File: src/rtl/mod_multiply_seq.sv
// Iterative signed fixed-point multiplier: one multiplier bit per clock, saturating result.
// Optional MUL_ROUND_EN selects round-half-away-from-zero instead of truncation.
module mod_multiply_seq #(
    parameter int W    = 16,
    parameter int FRAC = 12
) (
    input  logic            clk,
    input  logic            rst,
    input  logic [W-1:0]    in_A,
    input  logic [W-1:0]    in_B,
    input  logic            in_En,
    output logic [W-1:0]    out_Out,
    output logic            out_Ready,
    output logic            out_Busy,
    output logic            out_Ovf,
    output logic [FRAC-1:0] out_Frac
);

    localparam int CW = $clog2(W);
    localparam logic [CW-1:0]    LAST_BIT  = CW'(W - 1);
    localparam logic [2*W-1:0]   POS_LIMIT = ((2*W)'(1) << (W - 1)) - (2*W)'(1);
    localparam logic [2*W-1:0]   NEG_LIMIT = (2*W)'(1) << (W - 1);
    localparam logic [W-1:0]     POS_SAT   = {1'b0, {(W-1){1'b1}}};
    localparam logic [W-1:0]     NEG_SAT   = {1'b1, {(W-1){1'b0}}};

    typedef enum logic [1:0] {IDLE, CALC, DONE} state_e;

    state_e          state_q, state_d;
    logic [W-1:0]    magA_q, magA_d;
    logic [W-1:0]    magB_q, magB_d;
    logic            sign_q, sign_d;
    logic [2*W-1:0]  acc_q, acc_d;
    logic [CW-1:0]   cnt_q, cnt_d;
    logic [W-1:0]    out_q, out_d;
    logic            ovf_q, ovf_d;
    logic [FRAC-1:0] frac_q, frac_d;

    logic [2*W-1:0]  partial;
    logic [2*W-1:0]  accSum;
    logic [2*W-1:0]  roundedAcc;
    logic [2*W-1:0]  mag;
    logic            satPos;
    logic            satNeg;
    logic [W-1:0]    resVal;

    always_ff @(posedge clk or negedge rst) begin
        if (!rst) begin
            state_q <= IDLE;
            magA_q  <= '0;
            magB_q  <= '0;
            sign_q  <= 1'b0;
            acc_q   <= '0;
            cnt_q   <= '0;
            out_q   <= '0;
            ovf_q   <= 1'b0;
            frac_q  <= '0;
        end else begin
            state_q <= state_d;
            magA_q  <= magA_d;
            magB_q  <= magB_d;
            sign_q  <= sign_d;
            acc_q   <= acc_d;
            cnt_q   <= cnt_d;
            out_q   <= out_d;
            ovf_q   <= ovf_d;
            frac_q  <= frac_d;
        end
    end

    // accSum is the accumulator value after the current CALC step; the final
    // result is derived from it so it is ready at the CALC->DONE edge.
    always_comb begin
        partial = magB_q[cnt_q] ? ({{W{1'b0}}, magA_q} << cnt_q) : '0;
        accSum  = acc_q + partial;
`ifdef MUL_ROUND_EN
        roundedAcc = accSum + ((2*W)'(1) << (FRAC - 1));
`else
        roundedAcc = accSum;
`endif
        mag    = roundedAcc >> FRAC;
        satPos = !sign_q && (mag > POS_LIMIT);
        satNeg = sign_q && (mag > NEG_LIMIT);
        if (satPos)
            resVal = POS_SAT;
        else if (satNeg)
            resVal = NEG_SAT;
        else if (sign_q)
            resVal = ~mag[W-1:0] + W'(1);
        else
            resVal = mag[W-1:0];
    end

    always_comb begin
        state_d = state_q;
        magA_d  = magA_q;
        magB_d  = magB_q;
        sign_d  = sign_q;
        acc_d   = acc_q;
        cnt_d   = cnt_q;
        out_d   = out_q;
        ovf_d   = ovf_q;
        frac_d  = frac_q;
        unique case (state_q)
            IDLE: begin
                if (in_En) begin
                    magA_d  = in_A[W-1] ? (~in_A + W'(1)) : in_A;
                    magB_d  = in_B[W-1] ? (~in_B + W'(1)) : in_B;
                    sign_d  = in_A[W-1] ^ in_B[W-1];
                    acc_d   = '0;
                    cnt_d   = '0;
                    state_d = CALC;
                end
            end
            CALC: begin
                acc_d = accSum;
                cnt_d = cnt_q + CW'(1);
                if (cnt_q == LAST_BIT) begin
                    out_d   = resVal;
                    ovf_d   = satPos || satNeg;
                    frac_d  = accSum[FRAC-1:0];
                    state_d = DONE;
                end
            end
            DONE:    state_d = IDLE;
            default: state_d = IDLE;
        endcase
    end

    assign out_Out   = out_q;
    assign out_Ovf   = ovf_q;
    assign out_Frac  = frac_q;
    assign out_Ready = (state_q == DONE);
    assign out_Busy  = (state_q != IDLE);

endmodule

File: config.mk
export PLATFORM = ihp-sg13g2
export DESIGN_NAME = mod_multiply_seq
export DESIGN_NICKNAME = d
export VERILOG_FILES = /design/src/rtl/mod_multiply_seq.sv
export SDC_FILE = /design/constraint.sdc
export NUM_CORES = 1
export LEC_CHECK = 0
export ABC_CLOCK_PERIOD_IN_PS = 8700
export BUFFER_PORTS_ARGS = -buffer_cell sg13g2_buf_4
export CAP_MARGIN = 15
export CORE_AREA = 18 18 235 238
export CTS_BUF_LIST = sg13g2_buf_8
export CTS_CLUSTER_SIZE = 4
export DETAILED_ROUTE_END_ITERATION = 12
export DIE_AREA = 0 0 253 256
export HOLD_SLACK_MARGIN = 0.03
export PLACE_DENSITY = 0.5
export SYNTH_ARGS = -nofsm -noshare
export SYNTH_HDL_FRONTEND = slang
export SYNTH_SLANG_ARGS = --single-unit
File: constraint.sdc
create_clock -name clk -period 8.7 [get_ports clk]
set_input_delay 1.305 -clock clk [delete_from_list [all_inputs] [get_ports clk]]
set_output_delay 1.305 -clock clk [all_outputs]
set_load 0.02 [all_outputs]
==> results of run 1 <==
## layout by cell type, fill, tap and decap left out, types with 7 or more instances in the layout
| cell | synthesis | final |
|---|---|---|
| or2_1 | 18 | 18 |
| inv_1 | 51 | 63 |
| or3_1 | 7 | 7 |
| mux2_2 | 7 | 7 |
| buf_1 | 57 | 85 |
| a22oi_1 | 40 | 40 |
| mux2_1 | 27 | 27 |
| and3_1 | 7 | 7 |
| xor2_1 | 28 | 28 |
| nand4_1 | 9 | 9 |
| nand2b_1 | 30 | 30 |
| buf_8 | 10 | 17 |
| nand2_1 | 149 | 149 |
| buf_4 | 16 | 65 |
| o21ai_1 | 148 | 148 |
| xnor2_1 | 69 | 69 |
| a221oi_1 | 25 | 25 |
| a21oi_1 | 52 | 52 |
| and2_1 | 34 | 34 |
| a21o_1 | 34 | 34 |
| mux4_1 | 22 | 22 |
| dfrbpq_1 | 100 | 100 |
| nand3_1 | 36 | 36 |
| nor3_1 | 34 | 34 |
| nor2_1 | 77 | 77 |
| nor2b_1 | 23 | 23 |
## worst max-delay path, stage by stage, from the launching register on
cell	delay (ns)
dfrbpq_1	0.21
buf_1	0.18
buf_1	0.20
buf_1	0.27
buf_1	0.22
buf_1	0.29
mux2_1	0.26
mux4_1	0.25
a21o_1	0.17
nand2_1	0.09
nand4_1	0.16
a21o_1	0.14
a221oi_1	0.35
o21ai_1	0.12
and4_2	0.16
nor3_2	0.18
and4_2	0.25
nand4_1	0.41
or3_1	0.26
a21oi_2	0.16
nand2_2	0.11
buf_1	0.16
o21ai_1	0.11
## metrics by stage
step                worst slack, ns  hold slack (ns)  cell area [um2]
detailed placement             3.89            0.280            16600
floorplan                      5.72            0.260            16300
CTS                            3.86            0.290            17100
finish                         3.83            0.283            17100
global route                   3.40            0.305            17100
global placement               4.04            0.274            16600
## kinds of logic (layout without fill, tap and decap cells)
logic type | after synthesis | in the layout | synth area share
simple gates | 455 | 455 | 0.241
compound gates | 300 | 300 | 0.187
buf+inv | 161 | 232 | 0.0950
flops | 100 | 100 | 0.300
xor+xnor | 97 | 97 | 0.0863
mux | 56 | 56 | 0.0900
## metal layers
layer / vias up / global-route usage / part of all wire
Metal1: 4260 / - / -
Metal2: 3780 / 0.177 / 0.52
Metal3: 141 / 0.120 / 0.45
Metal4: 0 / 0.00122 / 0.024
Metal5: - / 0 / 0
## state kept, by name, summed over array words and instances (netlist names)
name	count
out_Out	16
acc_q	32
out_Frac	12
magB_q	16
cnt_q	4
state_q	2
out_Ovf	1
magA_q	16
sign_q	1
## how the worst max path moves through the flow
| stage | start | depth (start not counted) | end |
|---|---|---|---|
| final | cnt_q[0]$_DFFE_PN0P_ | 22 | out_Out[10]$_DFFE_PN0P_ |
| after global routing | cnt_q[0]$_DFFE_PN0P_ | 23 | out_Out[2]$_DFFE_PN0P_ |
| after CTS | cnt_q[0]$_DFFE_PN0P_ | 23 | out_Out[10]$_DFFE_PN0P_ |
| after detailed placement | cnt_q[0]$_DFFE_PN0P_ | 23 | out_Out[7]$_DFFE_PN0P_ |
| after global placement | cnt_q[0]$_DFFE_PN0P_ | 23 | out_Out[8]$_DFFE_PN0P_ |
| after floorplan | cnt_q[0]$_DFFE_PN0P_ | 21 | out_Out[11]$_DFFE_PN0P_ |
## report_power, final
| group | switching (W) | internal, W | total (W) |
|---|---|---|---|
| sequential | 0.000140 | 0.000918 | 0.00106 |
| clock | 0.000129 | 0.000147 | 0.000278 |
| combinational | 0.00109 | 0.000792 | 0.00188 |
## area by class of cell
cell class                      instances  area, um2  share of cell area
Multi-Input combinational cell        908       9870               0.577
Timing Repair Buffer                  150       1560              0.0913
Sequential cell                       100       4900               0.287
Clock buffer                           17        401              0.0235
Clock inverter                         12       65.3             0.00382
Inverter                               53        296              0.0173
==> summary.txt, run 1 <==
Worst setup path
  – Number of cells on the worst reg-to-reg path: 22
  – Critical R2R Capture: out_Out[10]$_DFFE_PN0P_
  – Path type of the worst setup path: reg -> reg
  – CP Capture Type: flip-flop
  – Worst setup slack for register-to-register paths: 3.83 ns
  – Reg2reg start: cnt_q[0]$_DFFE_PN0P_
  – Maximum net fanout on the critical path: 8
  – Worst Path Arrival: 4.98 ns
  – Critical Path Source Type: flip-flop
  – Required time of the critical path: 8.81 ns

CTS
  – Clock tree from TritonCTS: built
  – Number of buffers inserted by post-CTS setup repair: 0
  – Number of buffers between clock root and the deepest sink: 2
  – Sink Count: 100
  – Register clock-pin slew on the reported worst setup and hold paths: 0.04 ns
  – Number of gates resized after cts: 0
  – Buffer cell driving the clock tree root: buf_8
  – Worst-Skew Late Latency: 0.25 ns
  – Number of levels in the clock H-tree: 4
  – CTS Buf Count: 17
  – Hold-fix buffers, CTS: 0

Placement
  – Number of placed instances, taps included: 1211
  – Buffers added on ports: 65
  – Sum of net half-perimeters after detailed placement: 28.6 mm
  – Weighted congestion at the end of routability-driven global placement: 0.498

Timing
  – Final setup violation count: 0
  – Clock tree skew after final layout: 0.00871 ns
  – RSZ-0062 raised after global routing: no
  – Final critical delay including setup and external delays: 4.87 ns
  – Hold violation count in the final report: 0
  – Slew at the pin with the worst max-slew slack: 0.545 ns
  – Headroom to the max-slew limit: 0.783
  – Number of max-fanout violations in the final report: 1
  – Total negative slack: 0 ns
  – Tcrit/Tclk final: 0.560
  – Total count of max-transition violations in the final report: 0
  – Maximum clock frequency: 205 MHz

Drt
  – Total detailed-routing wirelength: 35.2 mm
  – Metal3 Routed Length: 16.0 mm
  – Number of search-and-repair iterations in the first detailed-routing pass: 4
  – Wire length on Metal2: 18.3 mm
  – Vias per cell: 6.60
  – Via Count: 8181
  – Antenna-violating nets left: 0
  – Post-detailed-route DRC marker count: 0
  – Sum of Metal4 wire segment lengths after detailed routing: 834 um
  – Violation count after the first detailed-route iteration: 451
  – DR WL/cell: 28.4 um

Synth
  – Top area cells in the synthesized netlist: dfrbpq_1 30%, o21ai_1 8.2%, nand2_1 6.6%, xnor2_1 6.1%, mux4_1 5.1%
  – Post-synth top cells: 149 x nand2_1, 148 x o21ai_1, 100 x dfrbpq_1, 77 x nor2_1, 69 x xnor2_1
  – Synthesized instance count: 1169
  – Main synth FF type: dfrbpq_1
  – Flip-flop and latch count after synthesis: 100
  – Net count of the mapped netlist: 1204
  – Cell area after technology mapping: 16300 um2
  – Top-count cell post-synth: nand2_1
  – Sequential fraction of the synthesis area: 0.300
  – Cell variety after synth: 44
  – Synthesis warning total: 1
  – Average cell area after synthesis: 14.0 um2
  – Area share of the leading cell type in the synthesized netlist: 0.300
  – Cell type with the largest total area after synthesis: dfrbpq_1

GRT
  – First-pass GRT wire length: 55.4 mm
  – GRT Util Overall: 0.0728
  – GRT Residual Overflow: 0
  – Largest net degree at the start of global routing: 17
  – Vias in the first global route: 8420
  – Initial antenna violation count: 0

Floorplan
  – Core footprint: 46600 um2
  – Area of the die: 64800 um2
  – Row count: 57
  – I/O pin count: 66
  – Y dimension of the die: 256 um
  – Initial cell density of the core: 0.350
  – Die Wd: 253 um
  – Taps Inserted: 0

Pwr
  – Design Power: 0.00322 W
  – Worst IR drop on VDD: 3.04 mV
  – Leak Pwr: 1910 nW
  – Ratio of total power to cell area: 188 nW/um2

Cells and area
  – Share of final-layout standard cells stronger than drive strength 1: 0.0887
  – Layout net count: 1265
  – Synth-to-Final Area Change: 4.74%
  – Filler cells: 3098
  – Non-filler cells in the finished layout: 1240
  – Util after Layout: 0.366
  – Final antenna diode count: 0

Worst hold path
  – Cell depth of the worst hold path: 2
  – Origin of the worst min-delay path: magB_q[2]$_DFFE_PN0P_
  – Endpoint with the worst hold slack: magB_q[2]$_DFFE_PN0P_
  – Path type of the worst min-delay path: reg -> reg

Run status
  – Outcome: finished with violations
  – Failing checks: fanout limit

Job
  – Total of max-cap violations: 0
Note: power is estimated with default switching activity, not from simulation.
==> run 2, diff against run 1 <==
- ABC_CLOCK_PERIOD_IN_PS: 8700 -> 4200
- PLACE_DENSITY: 0.5 -> 0.51
- clock period: 8.7 -> 4.2 ns (I/O delays scaled with it)
==> summary.txt, run 2 (synthesized netlist as in run 1, its figures left out) <==
Floorplan
  – Core footprint: 46600 um2 (unchanged)
  – Initial cell density of the core: 0.350 (unchanged)
  – Row count: 57 (unchanged)
  – Die Wd: 253 um (unchanged)
  – I/O pin count: 66 (unchanged)
  – Taps Inserted: 0 (unchanged)
  – Area of the die: 64800 um2 (unchanged)
  – Y dimension of the die: 256 um (unchanged)

Timing
  – Total count of max-transition violations in the final report: 0 (unchanged)
  – Maximum clock frequency: 256 MHz (+25%)
  – Post-route worst hold slack: 0.282 ns (-0.000670 ns)
  – Clock tree skew after final layout: 0.00895 ns (+0.000237 ns)
  – Slew at the pin with the worst max-slew slack: 0.406 ns (-0.139 ns)
  – RSZ-0062 raised after global routing: no
  – Headroom to the max-slew limit: 0.838 (+0.0556)
  – Final setup violation count: 0 (unchanged)
  – Total negative slack: 0 ns (unchanged)
  – Hold violation count in the final report: 0 (unchanged)
  – Fin worst setup slack: 0.289 ns (-3.54 ns)
  – Final critical delay including setup and external delays: 3.91 ns (-0.962 ns)
  – Number of max-fanout violations in the final report: 1 (unchanged)
  – Tcrit/Tclk final: 0.931 (+0.371)

CTS
  – Register clock-pin slew on the reported worst setup and hold paths: 0.03 ns (about the same)
  – Worst-Skew Late Latency: 0.24 ns (about the same)
  – Number of levels in the clock H-tree: 4 (unchanged)
  – CTS Buf Count: 17 (unchanged)
  – Clock tree from TritonCTS: built
  – Buffer cell driving the clock tree root: buf_8
  – Sink Count: 100 (unchanged)
  – Number of buffers between clock root and the deepest sink: 2 (unchanged)

Worst hold path
  – Path type of the worst min-delay path: reg -> reg

Cells and area
  – Max reg flops: 32 (unchanged)
  – Synth-to-Final Area Change: 5.72%
  – Share of final-layout standard cells stronger than drive strength 1: 0.0923 (+0.00357)
  – Final antenna diode count: 0 (unchanged)
  – Layout net count: 1282 (+1.3%)
  – Area occupied by multi-input gates: 9870 um2 (unchanged)
  – Commonest non-fill, non-tap cells in the layout: 149 x nand2_1, 148 x o21ai_1, 100 x dfrbpq_1
  – Filler cells: 3090 (-0.26%)
  – Most common cell after layout, fill and taps aside: nand2_1
  – Largest register by flop count: acc_q
  – Register area: 4900 um2 (unchanged)
  – Util after Layout: 0.370 (+0.00342)

Worst setup path
  – Stage delay of the slowest cell on the critical path: 0.27 ns (-0.14 ns)
  – Path type of the worst setup path: reg -> reg
  – Most frequent cell on the critical path: buf_1
  – Critical Path Source Type: flip-flop
  – Required time of the critical path: 4.31 ns (-4.50 ns)
  – CP max stage cell: dfrbpq_1
  – Number of buffer and inverter instances along the worst setup path: 4 (-2)
  – CP Capture Type: flip-flop
  – Ordered cell list for the critical path: buf_8, buf_1, mux4_1, nor2_1, or3_1, buf_1, a221oi_1, xnor2_1, and3_1, a21oi_1, or4_2, and4_2, nor3_2, and4_2, nand4_1, or3_1, a21oi_2, nand2_2, buf_1, o21ai_1
  – Worst Path Arrival: 4.02 ns (-0.96 ns)
  – Worst path top cell family by delay: simple AND/OR/NAND/NOR gates
  – Maximum net fanout on the critical path: 8 (unchanged)

Drt
  – DR WL/cell: 28.7 um (+1.2%)
  – Antenna-violating nets left: 0 (unchanged)
  – Vias per cell: 6.64 (+0.65%)
  – Via Count: 8347 (+2.0%)
  – Total detailed-routing wirelength: 36.1 mm (+2.6%)
  – Violation count after the first detailed-route iteration: 402 (-11%)
  – Number of search-and-repair iterations in the first detailed-routing pass: 4 (unchanged)
  – Post-detailed-route DRC marker count: 0 (unchanged)

Run status
  – Failing checks: fanout limit
  – Outcome: finished with violations

Pwr
  – Design Power: 0.00676 W (+110%)
  – Ratio of total power to cell area: 392 nW/um2 (+110%)
  – Worst IR drop on VDD: 5.79 mV (+91%)
  – Switching power: 0.00286 W (+110%)
  – Switching power as a share of total power: 0.424 (+0.00191)
  – Proportion of power drawn by flip-flops and latches: 0.327 (-0.002)
  – Int Power: 0.00389 W (+110%)
  – Portion of total power attributed to combinational logic: 0.588 (+0.004)
  – Leak Pwr: 1900 nW (-0.33%)
  – Power share of the clock group: 0.085 (about the same)

GRT
  – GRT Util Overall: 0.0739 (+0.00106)
  – Most used routing layer in global routing: Metal2
  – Largest net degree at the start of global routing: 17 (unchanged)
  – Metal3 track demand over resource in global routing: 0.119 (-0.000520)
  – First-pass GRT wire length: 56.5 mm (+2.1%)
  – GRT Residual Overflow: 0 (unchanged)
  – Global routing Metal4 resource utilization: 0 (-0.00122)
  – Vias in the first global route: 8438 (+0.21%)
  – Metal2 usage in global routing: 0.184 (+0.00675)
  – Initial antenna violation count: 0 (unchanged)

Placement
  – Buffers added on ports: 65 (unchanged)
  – Pre-CTS setup slack: 0.263 ns (-3.63 ns)
  – Weighted congestion at the end of routability-driven global placement: 0.517 (+3.8%)
  – Sum of net half-perimeters after detailed placement: 29.5 mm (+3.0%)

Job
  – Total of max-cap violations: 0 (unchanged)
run 2: cell types whose count changed in the layout (fill, tap and decap cells not counted):
cell,change
buf_1,+11
buf_4,+2
buf_8,+1
buf_2,+3
run 2: routing by layer:
metal	wire [um]	part of all wire	vias up
Metal1	-	-	4286
Metal2	19000	0.53	3910
Metal3	16300	0.45	151
Metal4	783	0.022	0
Metal5	0	0	-
run 2: layout make-up:
cell class / instances / share of cell area
clock buffers: 17 / 0.0232
clock inverters: 12 / 0.00379
inverters: 53 / 0.0171
multi-input cells: 908 / 0.572
flip-flops and latches: 100 / 0.284
repair buffers: 167 / 0.0997
run 2: worst paths after layout:
| check | cells past startpoint | to | slack, ns | from |
|---|---|---|---|---|
| worst max-delay path | 20 | out_Out[9]$_DFFE_PN0P_ | 0.29 | cnt_q[0]$_DFFE_PN0P_ |
| max in group asynchronous | 5 | magB_q[10]$_DFFE_PN0P_ | 2.70 | rst |
| worst min register to register | 2 | magB_q[7]$_DFFE_PN0P_ | 0.28 | magB_q[7]$_DFFE_PN0P_ |
| min in group asynchronous | 1 | acc_q[18]$_DFFE_PN0P_ | 0.62 | rst |
| worst min-delay path | 2 | magB_q[7]$_DFFE_PN0P_ | 0.28 | magB_q[7]$_DFFE_PN0P_ |
| worst max register to register | 20 | out_Out[9]$_DFFE_PN0P_ | 0.29 | cnt_q[0]$_DFFE_PN0P_ |
run 2: metrics by stage:
stage / instance area (um2) / std cells
floorplan: 16300 / 1169
global placement: 16700 / 1222
detailed placement: 16700 / 1222
CTS: 17200 / 1251
global route: 17200 / 1257
finish: 17200 / 1257
run 2: worst reg2reg max path, stage delays in order, from the launching register on:
cell and delay (ns):
dfrbpq_1 0.27, buf_8 0.13, buf_1 0.19, mux4_1 0.24, nor2_1 0.06, or3_1 0.22
buf_1 0.16, a221oi_1 0.27, xnor2_1 0.26, and3_1 0.18, a21oi_1 0.03, or4_2 0.22
and4_2 0.15, nor3_2 0.17, and4_2 0.24, nand4_1 0.23, or3_1 0.22, a21oi_2 0.14
nand2_2 0.12, buf_1 0.16, o21ai_1 0.11
run 2: power groups by stage:
| stage | clock [W] | combinational (W) | sequential [W] |
|---|---|---|---|
| 3_3_place_gp | 0 | 0.00392 | 0.00223 |
| 2_1_floorplan | 0 | 0.00324 | 0.00210 |
| 5_1_grt | 0.000625 | 0.00438 | 0.00227 |
| 3_5_place_dp | 0 | 0.00394 | 0.00223 |
| 6_report | 0.000573 | 0.00398 | 0.00221 |
| 4_1_cts | 0.000589 | 0.00394 | 0.00222 |
run 2: what timing repair did:
item	4_1_cts	5_1_grt
setup buffers	0	6
gates resized for setup	0	0
endpoints found under the setup margin	0	13
hold buffers	0	0
endpoints found under the hold margin	0	0
==> run 3, diff against run 2 <==
- CTS_BUF_LIST: sg13g2_buf_8 -> sg13g2_buf_16
==> summary.txt, run 3 (synthesized netlist as in run 1, its figures left out) <==
Worst setup path
  – Critical R2R Capture: out_Out[3]$_DFFE_PN0P_
  – Ordered cell list for the critical path: buf_8, buf_1, mux4_1, nor2_1, or3_1, buf_1, a221oi_1, xnor2_1, and3_1, a21oi_1, or4_2, and4_2, nor3_2, and4_2, nand4_1, or3_1, a21oi_2, nand2_2, buf_1, o21ai_1
  – Crit path capture: out_Out[3]$_DFFE_PN0P_
  – Reg2reg start: cnt_q[0]$_DFFE_PN0P_
  – Stage delay of the slowest cell on the critical path: 0.26 ns (about the same)
  – Critical Path Source Type: flip-flop
  – Worst Path Arrival: 3.97 ns (-0.05 ns)
  – Total number of cells along the worst setup path: 20 (unchanged)
  – Worst setup slack for register-to-register paths: 0.32 ns (+0.03 ns)
  – CP Capture Type: flip-flop
  – Maximum net fanout on the critical path: 8 (unchanged)
  – Number of cells on the worst reg-to-reg path: 20 (unchanged)
  – Most frequent cell on the critical path: buf_1
  – CP max stage cell: dfrbpq_1
  – Path type of the worst setup path: reg -> reg
  – Required time of the critical path: 4.29 ns (-0.02 ns)
  – Number of buffer and inverter instances along the worst setup path: 4 (unchanged)
  – Setup crit start: cnt_q[0]$_DFFE_PN0P_
  – Worst path top cell family by delay: simple AND/OR/NAND/NOR gates

Timing
  – RSZ-0062 raised after global routing: no
  – Maximum clock frequency: 258 MHz (+0.77%)
  – Post-route worst hold slack: 0.279 ns (-0.00310 ns)
  – Hold violation count in the final report: 0 (unchanged)
  – Clock tree skew after final layout: 0.0132 ns (+0.00426 ns)
  – Total count of max-transition violations in the final report: 0 (unchanged)
  – Number of max-fanout violations in the final report: 1 (unchanged)
  – Final critical delay including setup and external delays: 3.88 ns (-0.0299 ns)
  – Slew at the pin with the worst max-slew slack: 0.404 ns (-0.00107 ns)
  – Total negative slack: 0 ns (unchanged)
  – Headroom to the max-slew limit: 0.839 (about the same)
  – Tcrit/Tclk final: 0.924 (-0.00712)
  – Final setup violation count: 0 (unchanged)

Job
  – Total of max-cap violations: 0 (unchanged)

Cells and area
  – Largest register by flop count: acc_q
  – Max reg flops: 32 (unchanged)
  – Most common cell after layout, fill and taps aside: nand2_1
  – Final antenna diode count: 0 (unchanged)
  – Commonest non-fill, non-tap cells in the layout: 149 x nand2_1, 148 x o21ai_1, 100 x dfrbpq_1
  – Synth-to-Final Area Change: 7.98%
  – Layout net count: 1282 (unchanged)
  – Share of final-layout standard cells stronger than drive strength 1: 0.0923 (unchanged)

GRT
  – Vias in the first global route: 8480 (+0.50%)
  – GRT Util Overall: 0.0739 (about the same)
  – Largest net degree at the start of global routing: 17 (unchanged)
  – First-pass GRT wire length: 56.5 mm (about the same)
  – Initial antenna violation count: 0 (unchanged)
  – GRT Residual Overflow: 0 (unchanged)

Drt
  – Metal3 Routed Length: 16.2 mm (-0.63%)
  – Violation count after the first detailed-route iteration: 416 (+3.5%)
  – Via Count: 8326 (-0.25%)
  – Total detailed-routing wirelength: 36.1 mm (about the same)
  – Sum of Metal4 wire segment lengths after detailed routing: 823 um (+5.1%)
  – Number of search-and-repair iterations in the first detailed-routing pass: 4 (unchanged)
  – Post-detailed-route DRC marker count: 0 (unchanged)
  – Vias per cell: 6.62 (-0.25%)
  – Antenna-violating nets left: 0 (unchanged)
  – DR WL/cell: 28.7 um (about the same)
  – Wire length on Metal2: 19.1 mm (+0.28%)

Floorplan
  – Core footprint: 46600 um2 (unchanged)
  – Initial cell density of the core: 0.350 (unchanged)
  – I/O pin count: 66 (unchanged)
  – Area of the die: 64800 um2 (unchanged)
  – Y dimension of the die: 256 um (unchanged)
  – Taps Inserted: 0 (unchanged)
  – Row count: 57 (unchanged)
  – Die Wd: 253 um (unchanged)

Worst hold path
  – Origin of the worst min-delay path: magB_q[7]$_DFFE_PN0P_
  – Path type of the worst min-delay path: reg -> reg

CTS
  – Hold-fix buffers, CTS: 0 (unchanged)
  – Number of buffers between clock root and the deepest sink: 2 (unchanged)
  – CTS Buf Count: 17 (unchanged)
  – Worst-Skew Late Latency: 0.23 ns (about the same)
  – Buffer cell driving the clock tree root: buf_16
  – Register clock-pin slew on the reported worst setup and hold paths: 0.03 ns (about the same)
  – Number of levels in the clock H-tree: 4 (unchanged)
  – Sink Count: 100 (unchanged)
  – Clock tree from TritonCTS: built

Placement
  – Weighted congestion at the end of routability-driven global placement: 0.517 (unchanged)
  – Sum of net half-perimeters after detailed placement: 29.5 mm (unchanged)
  – Buffers added on ports: 65 (unchanged)

Pwr
  – Worst IR drop on VDD: 5.76 mV (-0.56%)
  – Ratio of total power to cell area: 403 nW/um2 (+2.7%)
  – Leak Pwr: 1900 nW (-0.48%)

Run status
  – Failing checks: fanout limit
  – Outcome: finished with violations
-- run 3: how the worst min path moves through the flow --
stage | depth (start not counted) | slack [ns] | end
3_5_place_dp | 2 | 0.28 | magB_q[7]$_DFFE_PN0P_
2_1_floorplan | 2 | 0.26 | magB_q[5]$_DFFE_PN0P_
5_1_grt | 2 | 0.29 | magB_q[7]$_DFFE_PN0P_
4_1_cts | 2 | 0.28 | magB_q[7]$_DFFE_PN0P_
6_report | 2 | 0.28 | magB_q[7]$_DFFE_PN0P_
3_3_place_gp | 2 | 0.28 | magB_q[5]$_DFFE_PN0P_
-- run 3: cell type report --
type                       count  area (um2)
fill                        3050       29000
clock buffer                  17         771
clock inverter                12        65.3
timing repair buffer         167        1720
sequential                   100        4900
multi-input combinational    908        9870
inverter                      53         296
-- run 3: what timing repair did --
item / CTS / global route
gates resized for setup: 0 / 0
setup endpoints to repair: 0 / 12
setup buffers: 0 / 6
-- run 3: through the flow --
stage	worst slack, ns	total power (W)	cells	cell area, um2	util
after floorplan	1.22	0.00534	1169	16300	-
after global placement	0.335	0.00616	1222	16700	0.359
after detailed placement	0.263	0.00617	1222	16700	0.359
after CTS	0.202	0.00710	1251	17600	0.377
after global routing	0.0178	0.00762	1257	17600	0.378
final	0.319	0.00709	1257	17600	0.378
-- run 3: worst reg2reg max path, stage delays in order (launching register included) --
cell and delay (ns):
dfrbpq_1 0.26, buf_8 0.13, buf_1 0.18, mux4_1 0.24, nor2_1 0.06, or3_1 0.23
buf_1 0.16, a221oi_1 0.26, xnor2_1 0.26, and3_1 0.18, a21oi_1 0.03, or4_2 0.22
and4_2 0.14, nor3_2 0.17, and4_2 0.24, nand4_1 0.24, or3_1 0.22, a21oi_2 0.14
nand2_2 0.12, buf_1 0.16, o21ai_1 0.11
-- run 3: where the power goes --
part	internal, W	switching, W	total (W)
Clock	0.000593	0.000313	0.000907
Sequential	0.00191	0.000309	0.00221
Combinational	0.00169	0.00228	0.00397
-- run 3: metal layers --
metal   vias up  share of wire  global-route usage
Metal1     4291              -                   -
Metal2     3897           0.53               0.183
Metal3      138           0.45               0.119
Metal4        0          0.023            0.000945
Metal5        -              0                   0
